**src/rtl/mod_n_step_counter_pkg.sv**
```systemverilog
// Shared definitions for the modulo-N stepping counter and its prescaler.
package step_pkg;

    // Direction encoding for the up input.
    localparam logic DIR_UP = 1'b1;
    localparam logic DIR_DN = 1'b0;

    // End-of-range behaviour selected by the SATURATE parameter.
    localparam int MODE_WRAP = 0;
    localparam int MODE_SAT  = 1;

    // Bits needed to hold 0..value-1, never less than one bit.
    function automatic int clog2_min1(input int value);
        int w;
        w = 1;
        while ((1 << w) < value) w++;
        return w;
    endfunction

endpackage

```
**src/rtl/mod_n_step_counter_prescale_tick.sv**
```systemverilog
// Prescaler: counts enabled cycles and emits a tick on the last one of
// every group of PRESCALE enabled cycles.
module prescale_tick
    import step_pkg::*;
#(
    parameter int PRESCALE = 1
) (
    input  logic clk,
    input  logic rst,
    input  logic en,
    input  logic clr,
    output logic tick
);

    localparam int PW = clog2_min1(PRESCALE);
    localparam logic [PW-1:0] PRE_MAX = PW'(PRESCALE - 1);

    if (PRESCALE < 1) begin : g_bad_prescale
        $error("prescale_tick: PRESCALE must be >= 1");
    end

    logic [PW-1:0] pre;

    // Prescale phase register: restarts on clr, advances only while enabled.
    always_ff @(posedge clk or negedge rst) begin
        // NOTE: state registers use non-blocking assignments so every flop
        // samples pre-edge values regardless of block ordering.
        if (!rst) begin
            pre <= '0;
        end else if (clr) begin
            pre <= '0;
        end else if (en) begin
            pre <= (pre == PRE_MAX) ? '0 : pre + 1'b1;
        end
    end

    assign tick = en & (pre == PRE_MAX);

endmodule

```
**src/rtl/mod_n_step_counter.sv**
```systemverilog
// Modulo-MODULUS up/down counter advancing once per PRESCALE enabled
// cycles, with wrap or saturate at the range ends, synchronous clear/load,
// terminal-count flag and a registered wrap pulse.
module mod_n_step_counter
    import step_pkg::*;
#(
    parameter int WIDTH    = 2,
    parameter int MODULUS  = 4,
    parameter int PRESCALE = 1,
    parameter int SATURATE = MODE_WRAP
) (
    input  logic             clk,
    input  logic             rst,
    input  logic             en,
    input  logic             up,
    input  logic             clear,
    input  logic             load,
    input  logic [WIDTH-1:0] load_val,
    output logic [WIDTH-1:0] count,
    output logic             step,
    output logic             tc,
    output logic             wrap
);

    localparam logic [WIDTH-1:0] MAX_COUNT = WIDTH'(MODULUS - 1);

    if (MODULUS < 2 || MODULUS > (1 << WIDTH)) begin : g_bad_modulus
        $error("mod_n_step_counter: MODULUS must be in 2..2**WIDTH");
    end

    logic             tick;
    logic [WIDTH-1:0] next_count;
    logic             next_wrap;

    // Clear and load both restart the prescale phase.
    prescale_tick #(
        .PRESCALE(PRESCALE)
    ) u_prescale (
        .clk (clk),
        .rst (rst),
        .en  (en),
        .clr (clear | load),
        .tick(tick)
    );

    // A tick only becomes a step when neither clear nor load overrides it.
    assign step = tick & ~clear & ~load;

    assign tc = (up == DIR_UP) ? (count == MAX_COUNT) : (count == '0);

    // Next count and wrap flag, priority clear > load > step.
    always_comb begin
        // NOTE: defaults first so every path assigns both outputs and no
        // latch is inferred.
        next_count = count;
        next_wrap  = 1'b0;
        if (clear) begin
            next_count = '0;
        end else if (load) begin
            next_count = (load_val > MAX_COUNT) ? MAX_COUNT : load_val;
        end else if (step) begin
            if (up == DIR_UP) begin
                if (count != MAX_COUNT) begin
                    next_count = count + 1'b1;
                end else if (SATURATE != MODE_SAT) begin
                    next_count = '0;
                    next_wrap  = 1'b1;
                end
            end else begin
                if (count != '0) begin
                    next_count = count - 1'b1;
                end else if (SATURATE != MODE_SAT) begin
                    next_count = MAX_COUNT;
                    next_wrap  = 1'b1;
                end
            end
        end
    end

    // Count and wrap-pulse registers.
    always_ff @(posedge clk or negedge rst) begin
        if (!rst) begin
            count <= '0;
            wrap  <= 1'b0;
        end else begin
            count <= next_count;
            wrap  <= next_wrap;
        end
    end

endmodule

```
**config.mk**
```make
export PLATFORM = ihp-sg13g2
export DESIGN_NAME = mod_n_step_counter
export DESIGN_NICKNAME = d
export VERILOG_FILES = /design/src/rtl/mod_n_step_counter_pkg.sv /design/src/rtl/mod_n_step_counter_prescale_tick.sv /design/src/rtl/mod_n_step_counter.sv
export SDC_FILE = /design/constraint.sdc
export NUM_CORES = 1
export LEC_CHECK = 0
export ABC_AREA = 0
export BUFFER_PORTS_ARGS = -buffer_cell sg13g2_buf_2
export CORE_AREA = 18 18 81 84
export DETAILED_ROUTE_END_ITERATION = 10
export DIE_AREA = 0 0 99 102
export PLACE_DENSITY_LB_ADDON = 0.25
export SYNTH_ARGS = -nofsm -noshare
export SYNTH_HDL_FRONTEND = slang
export SYNTH_SLANG_ARGS = --single-unit
```
**constraint.sdc**
```tcl
create_clock -name clk -period 0.8 [get_ports clk]
set_input_delay 0.04 -clock clk [delete_from_list [all_inputs] [get_ports clk]]
set_output_delay 0.04 -clock clk [all_outputs]
set_load 0.1 [all_outputs]
```
==> results of run 1 <==
==> kinds of logic after synthesis <==
logic type       share of synthesized area
XOR/XNOR                            0.0889
AND/OR/NAND/NOR                      0.372
flip-flops                           0.450
AO/OA/AOI/OAI                       0.0888
==> where the power goes <==
part | switching [W] | internal (W) | total, W
Clock | 0.0000451 | 0.0000767 | 0.000122
Combinational | 0.0000900 | 0.0000460 | 0.000136
Sequential | 0.00000587 | 0.000218 | 0.000224
Total | 0.000141 | 0.000341 | 0.000482
==> layout make-up <==
class	instances	area [µm²]
clock buffer	3	27.2
clock inverter	1	5.44
fill	314	3500
multi-input combinational	18	180
sequential	3	151
timing repair buffer	15	145
==> per-stage QoR <==
step / total power, W / setup WS [ns] / std cells / utilization
after floorplan: 0.000312 / -0.772 / 21 / -
after global placement: 0.000360 / 0.0980 / 33 / 0.113
after detailed placement: 0.000358 / 0.0958 / 33 / 0.113
after CTS: 0.000485 / 0.0276 / 40 / 0.127
after global routing: 0.000510 / -0.0120 / 40 / 0.127
final: 0.000482 / 0.0247 / 40 / 0.127
==> final timing paths <==
path | endpoint | slack, ns | depth (start not counted)
hold / removal | count[0]$_DFFE_PN0P_ | 0.05 | 2
setup / recovery | tc | 0.02 | 3
max in group asynchronous | wrap$_DFF_PN0_ | 0.69 | 1
hold reg to reg | count[1]$_DFFE_PN0P_ | 0.41 | 2
setup reg to reg | wrap$_DFF_PN0_ | 0.05 | 4
min in group asynchronous | count[0]$_DFFE_PN0P_ | 0.09 | 1
==> per-layer routing <==
| layer | routed length [µm] | GRT usage |
|---|---|---|
| Metal3 | 504 | 0.0308 |
| Metal5 | 0 | 0 |
| Metal2 | 463 | 0.0296 |
| Metal4 | 0 | 0 |
==> cells in the mapped netlist <==
| master | count |
|---|---|
| xor2_1 | 2 |
| and2_1 | 1 |
| dfrbpq_1 | 3 |
| or4_1 | 1 |
| nand2b_1 | 2 |
| nand3_1 | 2 |
| or2_1 | 1 |
| nand3b_1 | 1 |
| nor2b_1 | 2 |
| a22oi_1 | 1 |
| o21ai_1 | 2 |
| nor2_1 | 3 |
==> sequential cells by signal, summed over array words and instances (netlist names) <==
signal / count
count: 2
wrap: 1
==> timing repair <==
item,4_1_cts,5_1_grt
setup buffers,3,0
endpoints found under the hold margin,0,0
pin swaps,1,0
hold buffers,0,0
setup endpoints to repair,1,1
gates resized for setup,0,0
==> impl_results.md, run 1 <==
* CTS tree: done
* Row cnt at 17
* Worst VDD drop at 2.90 mV
* Synthesized area per cell at 15.6 µm²
* Skew-Pair Late Insertion Delay at 0.13 ns
* Worst setup path start: count[0]$_DFFE_PN0P_
* YS warnings at 1
* Worst-path cell chain: or2_1 -> o21ai_1 -> buf_8
* Area share of the largest cell type after synthesis at 0.450
* WHS at 0.0524 ns
* Register area share after synthesis at 0.450
* Leakage Power at 218 nW
* Crit-path max FO at 4
* Core area at 4010 µm²
* Crit-path slowest cell: dfrbpq_2
* CP endpoint kind: output port
* Initial antenna violation count at 0
* Most common cell after layout, fill and taps aside: buf_2
* Unique cell type count in the Yosys netlist at 12
* Synth Register Bits at 3
* Max-slew violations at 0
* First-pass GRT wire length at 1460 µm
* Sum of negative setup slack at 0 ns
* Max-fanout violation count at 0
* WL/cell at 24.2 µm
* # diodes at 0
* Max Cap Violations at 0
* Final Cell Area at 508 µm²
* WS Path Type: reg -> out
* Total wire length at 967 µm
* Hold Vio Cnt, Final at 0
* Area delta synth->final at 55.6%
* Drt via density at 4.78
* Minimum clock period at 0.775 ns
* Syn Nets at 29
* Number of global-route vias before repair at 214
* Cell count after synthesis at 21
* Detailed Place HPWL at 791 µm
* Skew final at 0.00160 ns
* Status: finished, final reports clean
* DRC viols at 0
* Cell Area, Synth at 327 µm²
* IO buf count at 12
* Clock transition at the registers of the reported paths at 0.03 ns
* Chip width at 99 µm
* Die area at 10100 µm²
* Tap Cells at 0
* CTS sink count at 3
* Root Driver: buf_2
* Grt total ovfl at 0
* RePlAce Congestion at 0.472
* Worst Hold Launch: clear
* Die Y at 102 µm
* Period utilization at 0.969
* Pin count of the biggest net entering global routing at 7
* CTS buffer count at 3
* First-pass DRT Iterations at 2
* Vias at 191
* Critical path launch point type: flop
* Yosys top cell by area: dfrbpq_1
* Worst r2r src: count[0]$_DFFE_PN0P_
* Post-DP Area at 454 µm²
* Deepest clock path buffer count at 2
* GR Util All Layers at 0.0152
* Routed Antenna Nets at 0
* Slew @ Worst Pin at 0.219 ns
* Worst Path Arrival at 0.74 ns
* Tightest Hold Check Type: in -> reg
* Commonest non-fill, non-tap cells in the layout: buf_2, nor2_1, buf_1
* CP max stage delay at 0.19 ns
* Critical path's top delay family: flip-flops
* Final setup viols at 0
* Top-level I/O count at 13
* Critical Path RT at 0.76 ns
* # H-tree levels at 1
* F_max at 1290 MHz
* Synth top area cells: dfrbpq_1, xor2_1, nor2_1
* CP bufs+invs at 1
* Starting density of the core at 0.0814
* Power Density at 948 nW/µm²
* Layout Nets at 49
* Layout cell share with drive strength beyond 1 at 0.425
* Unrepaired setup endpoints after global routing: true
* Relative slew margins at 0.913
* 1st-iter DRT viols at 6
Note: power is estimated with default switching activity, not from simulation.
==> inputs of run 2 (changes only) <==
--- a/config.mk
+++ b/config.mk
@@ -10,7 +10,7 @@
 export CORE_AREA = 18 18 81 84
 export DETAILED_ROUTE_END_ITERATION = 10
 export DIE_AREA = 0 0 99 102
-export PLACE_DENSITY_LB_ADDON = 0.25
 export SYNTH_ARGS = -nofsm -noshare
 export SYNTH_HDL_FRONTEND = slang
+export SYNTH_HIERARCHICAL = 1
 export SYNTH_SLANG_ARGS = --single-unit
==> run 2 against run 1 <==
  * Clock power barely moved
  * Synthesized cell count did not move
  * Register-to-register slack barely moved
  * Via count rose by 7.3%
  * Power rose by 0.46%
  * Non-clock buffer count did not move
  * Worst hold slack got worse by 0.012 ns
  * Clock skew fell by 0.00062 ns
  * Clock-buffer cell count did not move
  * First-iteration DRC count rose to 3.2 times the previous value
  * Utilization barely moved
  * Largest cell class unchanged
  * Largest power group unchanged
  * Highest routed layer unchanged
==> impl_results.md, run 2 <==
* Synthesized area per cell at 15.8 µm²
* Most used routing layer: Metal3
* First-pass DRT Iterations at 3
* Chip width at 99 µm
* WS Path Type: reg -> out
* Skew-Pair Late Insertion Delay at 0.13 ns
* Max Cap Violations at 0
* Metal4 Resource Use GR at 0
* Power Density at 956 nW/µm²
* Drt via density at 5.26
* Hold Vio Cnt, Final at 0
* Number of flip-flops in the largest register at 2
* Grt total ovfl at 0
* CTS tree: done
* Row cnt at 17
* Final worst setup slack at 0.0266 ns
* 1st-iter DRT viols at 19
* WL/cell at 24.2 µm
* IO buf count at 12
* Die Y at 102 µm
* Hold-critical path depth at 2
* Max-slew violations at 0
* Worst Path Arrival at 0.73 ns
* Critical path launch point type: flop
* Minimum clock period at 0.773 ns
* CTS sink count at 3
* Commonest non-fill, non-tap cells in the layout: buf_2, nand3b_1, buf_1
* Clock transition at the registers of the reported paths at 0.03 ns
* Deepest clock path buffer count at 2
* Unrepaired setup endpoints after global routing: true
* Tightest Hold Check Type: in -> reg
* Most common cell after layout, fill and taps aside: buf_2
* CTS buffer count at 3
* Core area at 4010 µm²
* Root Driver: buf_2
* CP max stage delay at 0.20 ns
* Dpl ws at 0.108 ns
* Worst VDD drop at 3.67 mV
* Cts hold-fix bufs at 0
* Post-DP Area at 437 µm²
* # diodes at 0
* Tot Pwr at 0.000484 W
* CP endpoint kind: output port
* Final setup viols at 0
* Cell Area, Synth at 332 µm²
* Period utilization at 0.967
* Tap Cells at 0
* Area delta synth->final at 52.5%
* Slew @ Worst Pin at 0.221 ns
* Final Cell Area at 506 µm²
* Detailed Place HPWL at 775 µm
* GR Util All Layers at 0.0157
* Cell count after synthesis at 21
* Layout Nets at 48
* Skew final at 0.000976 ns
* Syn Nets at 29
* Starting density of the core at 0.0828
* Number of global-route vias before repair at 246
* Die area at 10100 µm²
* Top-level I/O count at 13
* Relative slew margins at 0.912
* First-pass GRT wire length at 1520 µm
* Worst-path cell chain: or2_1 -> o21ai_1 -> buf_8
* YS warnings at 4
* Leakage Power at 218 nW
* Routed Antenna Nets at 0
* Status: finished, final reports clean
* F_max at 1290 MHz
* Metal3 usage at 0.0383
* Max-fanout violation count at 0
* Pin count of the biggest net entering global routing at 7
* Vias at 205
* RePlAce Congestion at 0.497
* Metal2 GRT Util at 0.0226
* # H-tree levels at 1
* Layout cell share with drive strength beyond 1 at 0.462
* Final non-filler cell total at 39
* Top reg by flops: count
* Utilization after layout at 0.126
* Total wire length at 944 µm
* Critical Path RT at 0.76 ns
* Crit-path max FO at 6
* Worst Reg-to-Reg Cells at 4
* Critical path's top delay family: flip-flops
* Initial antenna violation count at 0
* CP Depth at 3
* Dpl cells at 32
* CP bufs+invs at 1
* Regs by FF count: count (2), wrap (1)
* Crit-path slowest cell: dfrbpq_2
* DRC viols at 0
run 2: cell types whose count changed in the layout (fill, tap and decap cells not counted), sizes merged:
cell	delta
nor2b	-1
a22oi	-1
nand2b	-1
nor2	-1
or4	-1
and2	+1
nand4	+1
nand3b	+2
run 2: layout make-up:
type,instances,area (µm²)
timing repair buffer,15,145
sequential,3,151
fill,311,3500
clock buffer,3,27.2
multi-input combinational,17,178
clock inverter,1,5.44
run 2: report_power, final:
group          total (W)  internal, W  switching, W
clock network   0.000122    0.0000767     0.0000451
logic           0.000136    0.0000469     0.0000895
registers       0.000226     0.000218    0.00000766
total           0.000484     0.000342      0.000142
run 2: metrics by stage:
stage                     setup TNS [ns]  hold slack (ns)
after floorplan                    -1.22           0.0958
after global placement                 0            0.174
after detailed placement               0            0.180
after CTS                              0           0.0365
after global routing             -0.0620           0.0384
final                                  0           0.0403
run 2: timing repair:
action                                  in CTS  in global routing
endpoints found under the setup margin       1                  1
gates resized for setup                      2                  0
setup buffers                                0                  3
pin swaps                                    0                  1
run 2: final timing paths:
check,startpoint,end,slack [ns]
setup / recovery,count[1]$_DFFE_PN0P_,tc,0.03
hold / removal,clear,count[0]$_DFFE_PN0P_,0.04
setup reg to reg,count[1]$_DFFE_PN0P_,wrap$_DFF_PN0_,0.05
hold reg to reg,count[1]$_DFFE_PN0P_,count[1]$_DFFE_PN0P_,0.40
max in group asynchronous,rst,wrap$_DFF_PN0_,0.68
min in group asynchronous,rst,count[1]$_DFFE_PN0P_,0.10
run 2: routing by layer:
layer	wire, µm	share of wire
Metal2	346	0.37
Metal3	598	0.63
Metal5	0	0
Metal4	0	0
==> inputs of run 3 (changes only) <==
--- a/config.mk
+++ b/config.mk
@@ -5,12 +5,14 @@
 export SDC_FILE = /design/constraint.sdc
 export NUM_CORES = 1
 export LEC_CHECK = 0
-export ABC_AREA = 0
+export ABC_AREA = 1
 export BUFFER_PORTS_ARGS = -buffer_cell sg13g2_buf_2
 export CORE_AREA = 18 18 81 84
+export CTS_CLUSTER_SIZE = 8
 export DETAILED_ROUTE_END_ITERATION = 10
 export DIE_AREA = 0 0 99 102
 export SYNTH_ARGS = -nofsm -noshare
 export SYNTH_HDL_FRONTEND = slang
 export SYNTH_HIERARCHICAL = 1
 export SYNTH_SLANG_ARGS = --single-unit
+export TNS_END_PERCENT = 50
==> run 3 against run 2 <==
  * Final cell count increased by 21%
  * Sequential power about the same
  * Utilization increased by 1.6 points
  * Global-route usage about the same
  * Critical endpoint unchanged
==> impl_results.md, run 3 <==
* CTS buffer count at 3
* Routed Antenna Nets at 0
* # H-tree levels at 1
* WS Path Type: reg -> out
* R2r setup slk at 0.14 ns
* Sum of negative setup slack at 0 ns
* Cell Area, Synth at 408 µm²
* Row cnt at 17
* Core area at 4010 µm²
* CTS tree: done
* # diodes at 0
* Top reg by flops: count
* Fillers at 305
* Crit-path slowest cell: dfrbpq_2
* Period utilization at 0.889
* Regs by FF count: count (2), wrap (1)
* Utilization after layout at 0.143
* Minimum clock period at 0.711 ns
* Unrepaired setup endpoints after global routing: false
* Area delta synth->final at 40.0%
* GR Util All Layers at 0.0153
* Relative slew margins at 0.913
* Syn Nets at 39
* Tap Cells at 0
* Top-level I/O count at 13
* WL Metal2 at 503 µm
* Area share of the largest cell type after synthesis at 0.360
* Worst Path Arrival at 0.67 ns
* Root Driver: buf_2
* Die Y at 102 µm
* Most common cell in the netlist: nand3_1
* Cell count after synthesis at 31
* Die area at 10100 µm²
* F_max at 1410 MHz
* Deepest clock path buffer count at 2
* WL/cell at 21.0 µm
* Critical path launch point type: flop
* First-pass DRT Iterations at 2
* 1st-iter DRT viols at 14
* RePlAce Congestion at 0.510
* Power Density at 855 nW/µm²
* Max Cap Violations at 0
* Top FF cell, synth: dfrbpq_1
* Final worst setup slack at 0.0886 ns
* Starting density of the core at 0.102
* Layout cell share with drive strength beyond 1 at 0.617
* Number of flip-flops in the largest register at 2
* IO buf count at 12
* Chip width at 99 µm
* Post-synth top cells: nand3_1, nand2_1, nand2_2
* Register area share after synthesis at 0.360
* Hold Vio Cnt, Final at 0
* Detailed Place HPWL at 846 µm
* CP endpoint kind: output port
* Vias at 231
* Metal3 wire length at 483 µm
* CTS sink count at 3
* Skew final at 0.00119 ns
* Most common cell after layout, fill and taps aside: buf_2
* Critical Path RT at 0.76 ns
* Leakage Power at 216 nW
* Layout Nets at 56
* Unique cell type count in the Yosys netlist at 12
* Pin count of the biggest net entering global routing at 6
* Number of global-route vias before repair at 259
* Clock transition at the registers of the reported paths at 0.03 ns
* Grt total ovfl at 0
* Final setup viols at 0
* Total wire length at 986 µm
* Dpl ws at 0.124 ns
* Initial antenna violation count at 0
* Metal4 wire length at 0 µm
* Worst VDD drop at 2.41 mV
* Synth top area cells: dfrbpq_1, nand3_1, nand2_2
* YS warnings at 4
* Synth Register Bits at 3
* Status: finished, final reports clean
* Yosys top cell by area: dfrbpq_1
* Skew-Pair Late Insertion Delay at 0.13 ns
* DRC viols at 0
* Worst-path cell chain: inv_4 -> nand3_1 -> nand2_2 -> buf_8
* Slew @ Worst Pin at 0.217 ns
* Crit-path max FO at 5
* Max-fanout violation count at 0
* Synthesized area per cell at 13.2 µm²
* First-pass GRT wire length at 1560 µm
* Tightest Hold Check Type: in -> async
* Drt via density at 4.91
* CP max stage delay at 0.21 ns
* Commonest non-fill, non-tap cells in the layout: buf_2, nand3_1, nand2_2
* Max-slew violations at 0
* Uppermost routed layer: Metal3
-- run 3: cell count changes in the layout (fill, tap and decap cells not counted), moves of 2 or more --
cell,change
and2_1,-2
buf_1,-2
inv_4,+4
nand2_1,+4
nand2_2,+6
nand3_1,+5
nand3b_1,-3
o21ai_1,-2
xor2_1,-2
-- run 3: logic make-up (layout without fill, tap and decap cells) --
group / count (synthesis) / in the layout / synth area share
buf+inv: 7 / 23 / 0.156
compound gates: 3 / 3 / 0.0799
flops: 3 / 3 / 0.360
simple gates: 18 / 18 / 0.404
-- run 3: stage by stage --
stage / total power (W) / hold WS, ns / cells / area [µm²]
floorplan: 0.000323 / 0.137 / 31 / 415
global placement: 0.000357 / 0.225 / 42 / 517
detailed placement: 0.000359 / 0.225 / 42 / 517
CTS: 0.000488 / 0.0825 / 46 / 555
global route: 0.000517 / 0.0795 / 47 / 572
finish: 0.000489 / 0.0858 / 47 / 572
-- run 3: path summary, 6_finish.rpt --
check | depth (start not counted) | startpoint | to
min in group clk | 3 | load_val[0] | count[0]$_DFFE_PN0P_
min | 1 | rst | wrap$_DFF_PN0_
max reg2reg | 3 | count[1]$_DFFE_PN0P_ | wrap$_DFF_PN0_
min reg2reg | 2 | count[1]$_DFFE_PN0P_ | count[1]$_DFFE_PN0P_
max | 4 | count[1]$_DFFE_PN0P_ | tc
max in group asynchronous | 1 | rst | count[1]$_DFFE_PN0P_
-- run 3: layer usage --
layer,up-vias,track usage
Metal1,133,-
Metal2,98,0.0362
Metal3,0,0.0260
Metal4,0,0
Metal5,-,0
-- run 3: what timing repair did --
item                       in CTS  in global routing
pin swaps                       0                  1
gates resized for setup         1                  1
hold buffers                    0                  0
setup buffers                   0                  1
setup endpoints to repair       1                  1
-- run 3: layout make-up --
class,instances,area [µm²],share of cell area
Inverter,6,56.2,0.0984
Sequential cell,3,151,0.263
Clock buffer,3,27.2,0.0476
Multi-Input combinational cell,21,201,0.352
Timing Repair Buffer,13,131,0.229
Clock inverter,1,5.44,0.00952
-- run 3: critical path: cells and delay by family (launching register included) --
kind / cells / cell delay [ns]
flip-flops: 1 / 0.21
AND/OR/NAND/NOR: 2 / 0.18
buffers and inverters: 2 / 0.14
-- run 3: where the power goes --
group          internal [W]  switching, W
Sequential         0.000217     0.0000102
Clock             0.0000767     0.0000467
Combinational     0.0000424     0.0000952
Total              0.000336      0.000152
